File: config.mk
export PLATFORM = asap7
export DESIGN_NAME = display_select_sequencer
export DESIGN_NICKNAME = d
export VERILOG_FILES = /design/src/rtl/display_select_sequencer.sv
export SDC_FILE = /design/constraint.sdc
export NUM_CORES = 1
export LEC_CHECK = 0
export BUFFER_PORTS_ARGS = -buffer_cell BUFx4_ASAP7_75t_R
export CAP_MARGIN = 30
export CORE_ASPECT_RATIO = 0.9
export CORE_MARGIN = 3
export CORE_UTILIZATION = 50
export CORNER = BC
export DETAILED_ROUTE_END_ITERATION = 10
export GPL_TIMING_DRIVEN = 0
export HOLD_SLACK_MARGIN = 15.0
export PLACE_DENSITY = 0.72
export SYNTH_ARGS = -nofsm -noshare
export SYNTH_HDL_FRONTEND = slang
export SYNTH_SLANG_ARGS = --single-unit
export TNS_END_PERCENT = 1
File: constraint.sdc
# times in ps, capacitances in fF
create_clock -name Clock -period 280 [get_ports Clock]
set_input_delay 14 -clock Clock [delete_from_list [all_inputs] [get_ports Clock]]
set_output_delay 14 -clock Clock [all_outputs]
set_load 5 [all_outputs]
File: src/rtl/display_select_sequencer.sv
// Debug display select sequencer: manual/step/auto-scan select generation with
// a debounced step key and a sticky memory-error hold on ERR_SELECT.
module display_select_sequencer #(
  parameter int unsigned NUM_SELECTS     = 25,
  parameter int unsigned DWELL_CYCLES    = 50_000_000,
  parameter int unsigned DEBOUNCE_CYCLES = 500_000,
  parameter int unsigned ERR_SELECT      = 24
) (
  input  logic       Clock,
  input  logic       Resetn,
  input  logic [1:0] Mode,
  input  logic [4:0] Switch_Select,
  input  logic       Step_Button,
  input  logic       Blank_Request,
  input  logic       MEM_ERROR,
  input  logic       Error_Clear,
  output logic [4:0] Display_Select,
  output logic       Display_Enable,
  output logic       Select_Changed,
  output logic       Error_Latched
);

  localparam int unsigned SEL_W   = 5;
  localparam int unsigned DWELL_W = $clog2(DWELL_CYCLES + 1);
  localparam int unsigned DEB_W   = $clog2(DEBOUNCE_CYCLES + 1);

  typedef enum logic [1:0] {
    ST_MANUAL   = 2'd0,
    ST_STEP     = 2'd1,
    ST_SCAN     = 2'd2,
    ST_ERR_HOLD = 2'd3
  } state_e;

  state_e             state_q, state_d, mode_state_c;
  logic               sync1_q, sync2_q;
  logic               key_acc_q, key_acc_d;
  logic [DEB_W-1:0]   deb_cnt_q, deb_cnt_d;
  logic [DWELL_W-1:0] dwell_q, dwell_d;
  logic [SEL_W-1:0]   sel_q, sel_d, next_sel_c;
  logic               en_q, en_d;
  logic               chg_q, chg_d;
  logic               err_q, err_d;
  logic               press_c;

  // Key path: two-flop synchronizer and debounce; idle level is released (1)
  always_ff @(posedge Clock or negedge Resetn) begin
    if (!Resetn) begin
      sync1_q   <= 1'b1;
      sync2_q   <= 1'b1;
      key_acc_q <= 1'b1;
      deb_cnt_q <= '0;
    end else begin
      sync1_q   <= Step_Button;
      sync2_q   <= sync1_q;
      key_acc_q <= key_acc_d;
      deb_cnt_q <= deb_cnt_d;
    end
  end

  always_comb begin
    deb_cnt_d = '0;
    key_acc_d = key_acc_q;
    if (sync2_q != key_acc_q) begin
      if (deb_cnt_q == DEB_W'(DEBOUNCE_CYCLES - 1)) begin
        key_acc_d = sync2_q;
      end else begin
        deb_cnt_d = deb_cnt_q + DEB_W'(1);
      end
    end
  end

  assign press_c = key_acc_q & ~key_acc_d;

  always_comb begin
    case (Mode)
      2'b01:   mode_state_c = ST_STEP;
      2'b10:   mode_state_c = ST_SCAN;
      default: mode_state_c = ST_MANUAL;
    endcase
  end

  assign next_sel_c = (sel_q == SEL_W'(NUM_SELECTS - 1)) ? '0 : sel_q + SEL_W'(1);

  // State register
  always_ff @(posedge Clock or negedge Resetn) begin
    if (!Resetn) begin
      state_q <= ST_MANUAL;
    end else begin
      state_q <= state_d;
    end
  end

  // Next state: error entry wins over everything; hold releases only on clean clear
  always_comb begin
    state_d = state_q;
    if (state_q == ST_ERR_HOLD) begin
      if (Error_Clear && !MEM_ERROR) begin
        state_d = mode_state_c;
      end
    end else if (MEM_ERROR) begin
      state_d = ST_ERR_HOLD;
    end else begin
      state_d = mode_state_c;
    end
  end

  // Outputs and datapath; a mode change only clears dwell and keeps the select
  always_comb begin
    sel_d   = sel_q;
    dwell_d = '0;
    if (state_q != ST_ERR_HOLD && MEM_ERROR) begin
      sel_d = SEL_W'(ERR_SELECT);
    end else if (state_q != ST_ERR_HOLD && mode_state_c == state_q) begin
      case (state_q)
        ST_MANUAL: sel_d = (32'(Switch_Select) < NUM_SELECTS) ? Switch_Select : '0;
        ST_STEP:   if (press_c) sel_d = next_sel_c;
        ST_SCAN: begin
          if (dwell_q == DWELL_W'(DWELL_CYCLES - 1)) begin
            sel_d = next_sel_c;
          end else begin
            dwell_d = dwell_q + DWELL_W'(1);
          end
        end
        default: sel_d = sel_q;
      endcase
    end
    en_d  = (state_d == ST_ERR_HOLD) ? 1'b0 : Blank_Request;
    err_d = (state_d == ST_ERR_HOLD);
    chg_d = (sel_d != sel_q);
  end

  always_ff @(posedge Clock or negedge Resetn) begin
    if (!Resetn) begin
      sel_q   <= '0;
      dwell_q <= '0;
      en_q    <= 1'b0;
      chg_q   <= 1'b0;
      err_q   <= 1'b0;
    end else begin
      sel_q   <= sel_d;
      dwell_q <= dwell_d;
      en_q    <= en_d;
      chg_q   <= chg_d;
      err_q   <= err_d;
    end
  end

  assign Display_Select = sel_q;
  assign Display_Enable = en_q;
  assign Select_Changed = chg_q;
  assign Error_Latched  = err_q;

endmodule

==> run_results.csv, run 1 <==
group,metric,value,unit
finish,num_antenna_cells,0,
synth,mean_syn_cell_area,0.143,µm²
power_and_ir_drop,p_int,0.000401,W
hold_path,worst_hold_path.num_cells,5,
sta,finalSetupTns,-53.8,ps
floorplan,core_region_area,90.5,µm²
power_and_ir_drop,pwr_density_cell,10100,mW/mm²
sta,timing_hold_violations_final,0,
synth,asyncSetResetFlopFracSynth,1.00,
critical_path,regToRegStartpoint,"dwell_q[3]$_DFF_PN0_",
critical_path,cp.arrival,325,ps
synth,yosys.area.top_type,"DFFASRHQNx1",
placed_design,routabilityCongestion,0.510,
finish,final_nets,474,
power_and_ir_drop,power_frac_seq,0.344,
global_route,grt_use_total,0.0451,
finish,final_cell_count_no_fill,532,
placed_design,place.detailed.instances,470,
cts,worst_setup_hold_path_clk_slew,23,ps
placed_design,port_buffers,20,
power_and_ir_drop,combinationalPowerShare,0.201,
finish,post-route-util,0.649,
synth,syn-instance-count,327,
critical_path,slowest_delay,50,ps
critical_path,crit_path_start_kind,"flop",
critical_path,worstReg2RegEnd,"dwell_q[23]$_DFF_PN0_",
placed_design,detailedPlacementHpwl,629,µm
routing,wl_per_cell,1.72,µm
job,max_cap_viol_count,0,
power_and_ir_drop,power.clock.fraction,0.455,
critical_path,path_max_fanout,6,
floorplan,pin_count,21,
critical_path,required_time_at_the_worst_slack_endpoint,311,ps
synth,post_synth_instance_area,46.7,µm²
sta,finalMaxSlewViolations,0,
critical_path,crit_family,"simple AND/OR/NAND/NOR gates",
synth,synth_top_cell_area_share,0.471,
sta,setup-violations-final,7,
routing,remaining_drc_errors,0,
floorplan,die_height,15.2,µm
routing,vias,3535,
power_and_ir_drop,power.static_leakage,30.7,nW
finish,layout-area-overhead-vs-synth,25.7,%
global_route,via_count_of_the_first_global_routing_pass,3254,
routing,postRouteAntennaNets,0,
sta,relSlewSlack,0.425,
synth,synth_top_flop_cell,"DFFASRHQNx1",
finish,post_route_cells_drive_above_1_share,0.322,
global_route,gr-total-overflow,0,
sta,postLayoutSetupSlackWorst,-13.8,ps
floorplan,num_rows,33,
routing,routed_via_density,6.64,
critical_path,crit_chain,"OR5x1 > OR5x1 > OR4x1 > OR3x1 > OR3x2 > OR4x1 > NAND2x1 > AND3x2",
sta,final_period_minus_worst_setup_slack,294,ps
synth,ys_top_cells_by_area,"DFFASRHQNx1 47%, AND3x1 9.0%, NAND2x1 7.1%, OR3x1 4.1%, OR4x1 3.5%",
routing,routed_wl,914,µm
sta,period_share,1.05,
floorplan,dieArea,245,µm²
global_route,maximum_number_of_pins_on_one_net_before_global_route_repair,56,
routing,wl_m4,94,µm
synth,synth-seq-cells,58,
sta,grt_setup_unrepaired,"true",
routing,wl_m3,455,µm
cts,tritoncts.num_buffers,9,
cts,clockBufferDepth,2,
cts,cts_root_buf,"BUFx2",
outcome,result_of_the_run,"finished with violations",
critical_path,reg2reg_depth,8,
hold_path,timing.hold.worst_endpoint,"Display_Select[4]$_DFF_PN0_",
power_and_ir_drop,max_vdd_drop,3.31,mV
routing,length_of_routed_wiring_on_m2,332,µm
critical_path,cp-end-kind,"flop",
critical_path,cp.buffers_inverters,0,
sta,worst_clock_skew,4.12,ps
cts,cts-htree-levels,3,
sta,fmax,3400,MHz
power_and_ir_drop,design_power_total,0.000594,W
critical_path,critical-path-slowest-cell,"DFFASRHQNx1",
hold_path,hp-start,"Switch_Select[4]",
global_route,grt_first_pass_wirelength,1500,µm
routing,detailedRoute.firstPassIterationCount,3,
floorplan,die_x,16.2,µm
outcome,violations,"setup timing",
routing,initialDrtViolationCount,66,
sta,worstMarginPinSlew,184,ps
synth,part_of_the_yosys_area_used_for_sequential_elements,0.471,
cts,cts_sinks,58,
floorplan,floorplan.initialDensity,0.516,
synth,leading_post_synthesis_cells_by_instance_count,"58 x DFFASRHQNx1, 48 x AND3x1, 38 x NAND2x1",
synth,yosysMostFrequentCell,"DFFASRHQNx1",
cts,clk_latency,45,ps
cts,cts_tree,"done",
power_and_ir_drop,switching_share,0.325,
critical_path,critPathKind,"flop to flop",
power_and_ir_drop,p_switching,0.000193,W
hold_path,hold_path_class,"input pin to flop",
synth,yosysWarningCount,1,
critical_path,setup.reg_to_reg.worst_slack,-14,ps
synth,ys_types,30,
-- cells by family (layout without fill, tap and decap cells) --
logic type                count (synthesis)  count (layout)  synth area share
other                                     1              58          0.000937
and+or+nand+nor                         178             178             0.354
AOI/OAI and AO/OA                        40              40            0.0943
xor gates and xnor gates                 11              11            0.0378
buffers and inverters                    39             121            0.0425
DFF                                      58              58             0.471
-- power by group through the flow --
stage / combinational, W / clock [W] / sequential (W)
after floorplan: 0.0000761 / 0 / 0.000210
after global routing: 0.000126 / 0.000281 / 0.000205
after CTS: 0.000117 / 0.000272 / 0.000205
after detailed placement: 0.000107 / 0 / 0.000211
final: 0.000119 / 0.000270 / 0.000205
after global placement: 0.000106 / 0 / 0.000211
-- worst max-delay path by stage --
| stage | from | end | cells past startpoint |
|---|---|---|---|
| after floorplan | dwell_q[0]$_DFF_PN0_ | dwell_q[23]$_DFF_PN0_ | 8 |
| after global placement | dwell_q[0]$_DFF_PN0_ | dwell_q[23]$_DFF_PN0_ | 8 |
| after detailed placement | dwell_q[0]$_DFF_PN0_ | dwell_q[23]$_DFF_PN0_ | 8 |
| after CTS | dwell_q[3]$_DFF_PN0_ | dwell_q[23]$_DFF_PN0_ | 8 |
| after global routing | dwell_q[3]$_DFF_PN0_ | dwell_q[23]$_DFF_PN0_ | 8 |
| final | dwell_q[3]$_DFF_PN0_ | dwell_q[23]$_DFF_PN0_ | 8 |
-- layout by cell type (no fill, tap or decap), types with 2 or more instances in the layout --
| cell type | instances |
|---|---|
| OR2x2 | 17 |
| OA21x2 | 10 |
| TIEHIx1 | 58 |
| BUFx12 | 3 |
| AND3x1 | 48 |
| BUFx8 | 2 |
| NAND2x1 | 38 |
| DFFASRHQNx1 | 58 |
| INVx1 | 30 |
| AO21x1 | 9 |
| BUFx2 | 44 |
| XOR2x2 | 7 |
| AND4x1 | 6 |
| BUFx3 | 20 |
| BUFx4 | 20 |
| OR3x1 | 20 |
| XNOR2x2 | 4 |
| AND5x1 | 5 |
| NOR2x1 | 3 |
| NOR3x1 | 2 |
| OR5x1 | 8 |
| OR3x2 | 3 |
| OR4x1 | 16 |
| OAI21x1 | 10 |
| OA211x2 | 5 |
| AOI21x1 | 2 |
| AND2x2 | 10 |
-- flip-flops by register name (all words and copies together) (netlist names) --
| name | flops |
|---|---|
| dwell_q | 26 |
| deb_cnt_q | 19 |
| Display_Select | 5 |
| state_q | 2 |
| Display_Enable | 1 |
| Error_Latched | 1 |
| Select_Changed | 1 |
| key_acc_q | 1 |
| sync1_q | 1 |
| sync2_q | 1 |
-- routing by layer --
metal | vias up | track usage | share of wire
M3 | 193 | 0.0906 | 0.50
M5 | 0 | 0.0143 | 0.035
M2 | 1952 | 0.0971 | 0.36
M7 | - | 0 | 0
M6 | 0 | 0 | 0
M4 | 27 | 0.0168 | 0.10
M1 | 1363 | - | -
-- worst min-delay path, stage by stage --
cell	delay [ps]
BUFx4	17
AND5x1	16
AOI21x1	7
OA211x2	17
INVx1	5
-- what timing repair did --
item,4_1_cts,5_1_grt
hold buffers,27,0
endpoints found under the hold margin,66,0
gates resized for setup,1,0
setup buffers,14,5
pin swaps,16,8
endpoints found under the setup margin,29,9
-- final cells by class --
class	instances	area (µm²)
buffer	9	0.671
clock buffer	14	1.71
timing repair buffer	66	5.67
sequential	58	22.0
tie	58	2.54
tap	66	1.92
multi-input combinational	229	22.7
clock inverter	2	0.160
inverter	30	1.31
fill	482	31.8
-- through the flow --
| stage | worst slack (ps) | area, µm² | hold WS (ps) |
|---|---|---|---|
| after floorplan | -31.2 | 49.2 | -11.8 |
| after global placement | -46.2 | 53.2 | 20.3 |
| after detailed placement | -49.5 | 53.2 | 20.4 |
| after CTS | -13.4 | 58.2 | 15.6 |
| after global routing | -19.2 | 58.7 | 15.7 |
| final | -13.8 | 58.7 | 17.5 |
No activity file was read; power rests on OpenSTA's default activity.
==> run 2, diff against run 1 <==
==> constraint.sdc (replaced) <==
# times in ps, capacitances in fF
create_clock -name Clock -period 280 [get_ports Clock]
set_input_delay 28 -clock Clock [delete_from_list [all_inputs] [get_ports Clock]]
set_output_delay 28 -clock Clock [all_outputs]
set_load 5 [all_outputs]
==> run 2 against run 1 <==
The flow still finishes with violations (setup timing); cell count decreased by 1.9%; critical path type unchanged; sequential power barely moved; first-iteration DRC count grew 42%; fmax is essentially flat; non-clock buffer count down 10.
==> run_results.csv, run 2 (synthesized netlist as in run 1, its figures left out) <==
group,metric,value,unit
outcome,result_of_the_run,"finished with violations",
outcome,violations,"setup timing",
global_route,groute.layer.m3.usage,0.0878,
floorplan,pin_count,21,
critical_path,crit_path_start_kind,"flop",
routing,wl_m3,445,µm
finish,num_antenna_cells,0,
global_route,grtUsagem2,0.0956,
placed_design,port_buffers,20,
sta,fmax,3400,MHz
placed_design,routabilityCongestion,0.510,
floorplan,dieArea,245,µm²
routing,routed_via_density,6.62,
sta,grt_setup_unrepaired,"true",
routing,length_of_routed_wiring_on_m2,324,µm
global_route,groute.layer.m4.usage,0.0168,
routing,wl_m4,95,µm
finish,most-common-layout-cells,"58 x DFFASRHQNx1, 58 x TIEHIx1, 48 x AND3x1, 38 x NAND2x1, 34 x BUFx2",
global_route,via_count_of_the_first_global_routing_pass,3186,
global_route,maximum_number_of_pins_on_one_net_before_global_route_repair,55,
sta,finalMaxSlewViolations,0,
critical_path,path_max_fanout,6,
critical_path,critPathKind,"flop to flop",
cts,cts_root_buf,"BUFx2",
power_and_ir_drop,power.static_leakage,30.2,nW
finish,final_nets,464,
cts,clk_latency,45,ps
routing,vias,3457,
cts,clockBufferDepth,2,
floorplan,die_x,16.2,µm
global_route,grt_first_pass_wirelength,1470,µm
power_and_ir_drop,max_vdd_drop,3.29,mV
critical_path,required_time_at_the_worst_slack_endpoint,311,ps
critical_path,cp-end-kind,"flop",
cts,cts-htree-levels,3,
finish,top_register,"dwell_q",
critical_path,cp.arrival,325,ps
sta,period_share,1.05,
cts,worst_setup_hold_path_clk_slew,23,ps
routing,initialDrtViolationCount,94,
routing,routed_wl,898,µm
sta,final_period_minus_worst_setup_slack,294,ps
global_route,grt_use_total,0.0441,
global_route,grt_most_used_layer,"M2",
hold_path,hold_path_class,"input pin to flop",
routing,detailedRoute.firstPassIterationCount,3,
sta,worstMarginPinSlew,108,ps
finish,largest_register_ffs,26,
cts,cts_sinks,58,
sta,hold_slack,20.6,ps
finish,fillCellCount,480,
sta,postLayoutSetupSlackWorst,-14.0,ps
routing,wl_per_cell,1.72,µm
power_and_ir_drop,pwr_density_cell,10200,mW/mm²
cts,cts_tree,"done",
routing,postRouteAntennaNets,0,
sta,worst_clock_skew,4.41,ps
finish,layout-area-overhead-vs-synth,24.1,%
sta,timing_hold_violations_final,0,
global_route,gr-total-overflow,0,
cts,tritoncts.num_buffers,9,
placed_design,pre_cts_setup_slack,-49.5,ps
job,max_cap_viol_count,0,
floorplan,die_height,15.2,µm
sta,relSlewSlack,0.662,
sta,setup-violations-final,8,
floorplan,num_rows,33,
floorplan,core_region_area,90.5,µm²
finish,post_route_cells_drive_above_1_share,0.307,
floorplan,floorplan.initialDensity,0.516,
routing,remaining_drc_errors,0,
placed_design,detailedPlacementHpwl,629,µm
## run 2: changes by cell type in the layout (fill, tap and decap cells not counted)
cell / change
BUFx2: -10
## run 2: layout make-up
cell class / count / area (µm²) / share of cell area
Buffer: 9 / 0.671 / 0.0116
Clock buffer: 14 / 1.71 / 0.0294
Clock inverter: 2 / 0.160 / 0.00277
Inverter: 30 / 1.31 / 0.0226
Multi-Input combinational cell: 229 / 22.7 / 0.392
Sequential cell: 58 / 22.0 / 0.379
Tap cell: 66 / 1.92 / 0.0332
Tie cell: 58 / 2.54 / 0.0438
Timing Repair Buffer: 56 / 4.94 / 0.0853
## run 2: repair_timing
action                                  CTS  global route
gates resized for setup                   1             0
hold buffers                             17             0
setup buffers                            14             5
endpoints found under the setup margin   29             9
cloned                                    0             0
pin swaps                                16             8
hold endpoints to repair                 62             0
## run 2: layer usage
layer | vias to the layer above | share of wire
M1 | 1343 | -
M4 | 24 | 0.11
M7 | - | 0
M5 | 0 | 0.036
M2 | 1895 | 0.36
M6 | 0 | 0
M3 | 195 | 0.50
## run 2: worst paths after layout
path                            cells after the start  slack [ps]                 endpoint                  from
min in group asynchronous                           3          22  deb_cnt_q[14]$_DFF_PN0_                Resetn
max in group asynchronous                           4         207     dwell_q[4]$_DFF_PN0_                Resetn
worst min register to register                      1          30        sync2_q$_DFF_PN1_     sync1_q$_DFF_PN1_
worst min-delay path                                4          21     state_q[0]$_DFF_PN0_               Mode[1]
worst max-delay path                                8         -14    dwell_q[23]$_DFF_PN0_  dwell_q[3]$_DFF_PN0_
worst max register to register                      8         -14    dwell_q[23]$_DFF_PN0_  dwell_q[3]$_DFF_PN0_
## run 2: critical path: stages (launching register included)
cell         delay, ps
DFFASRHQNx1         50
OR5x1               39
OR5x1               39
OR4x1               34
OR3x1               26
OR3x2               31
OR4x1               29
NAND2x1             10
AND3x2              21
## run 2: power breakdown
group,switching (W),leakage [nW],total [W],internal [W]
registers,0.00000849,5.98,0.000204,0.000196
clock network,0.000120,1.49,0.000270,0.000150
logic,0.0000636,22.7,0.000116,0.0000520
## run 2: through the flow
stage / setup TNS (ps) / area (µm²) / utilization / std cells / total power (W)
2_1_floorplan: -164 / 49.2 / - / 384 / 0.000286
3_3_place_gp: -374 / 53.2 / 0.588 / 470 / 0.000318
3_5_place_dp: -435 / 53.2 / 0.588 / 470 / 0.000318
4_1_cts: -59.5 / 57.5 / 0.636 / 517 / 0.000590
5_1_grt: -100 / 57.9 / 0.641 / 522 / 0.000608
6_report: -55.7 / 57.9 / 0.641 / 522 / 0.000590
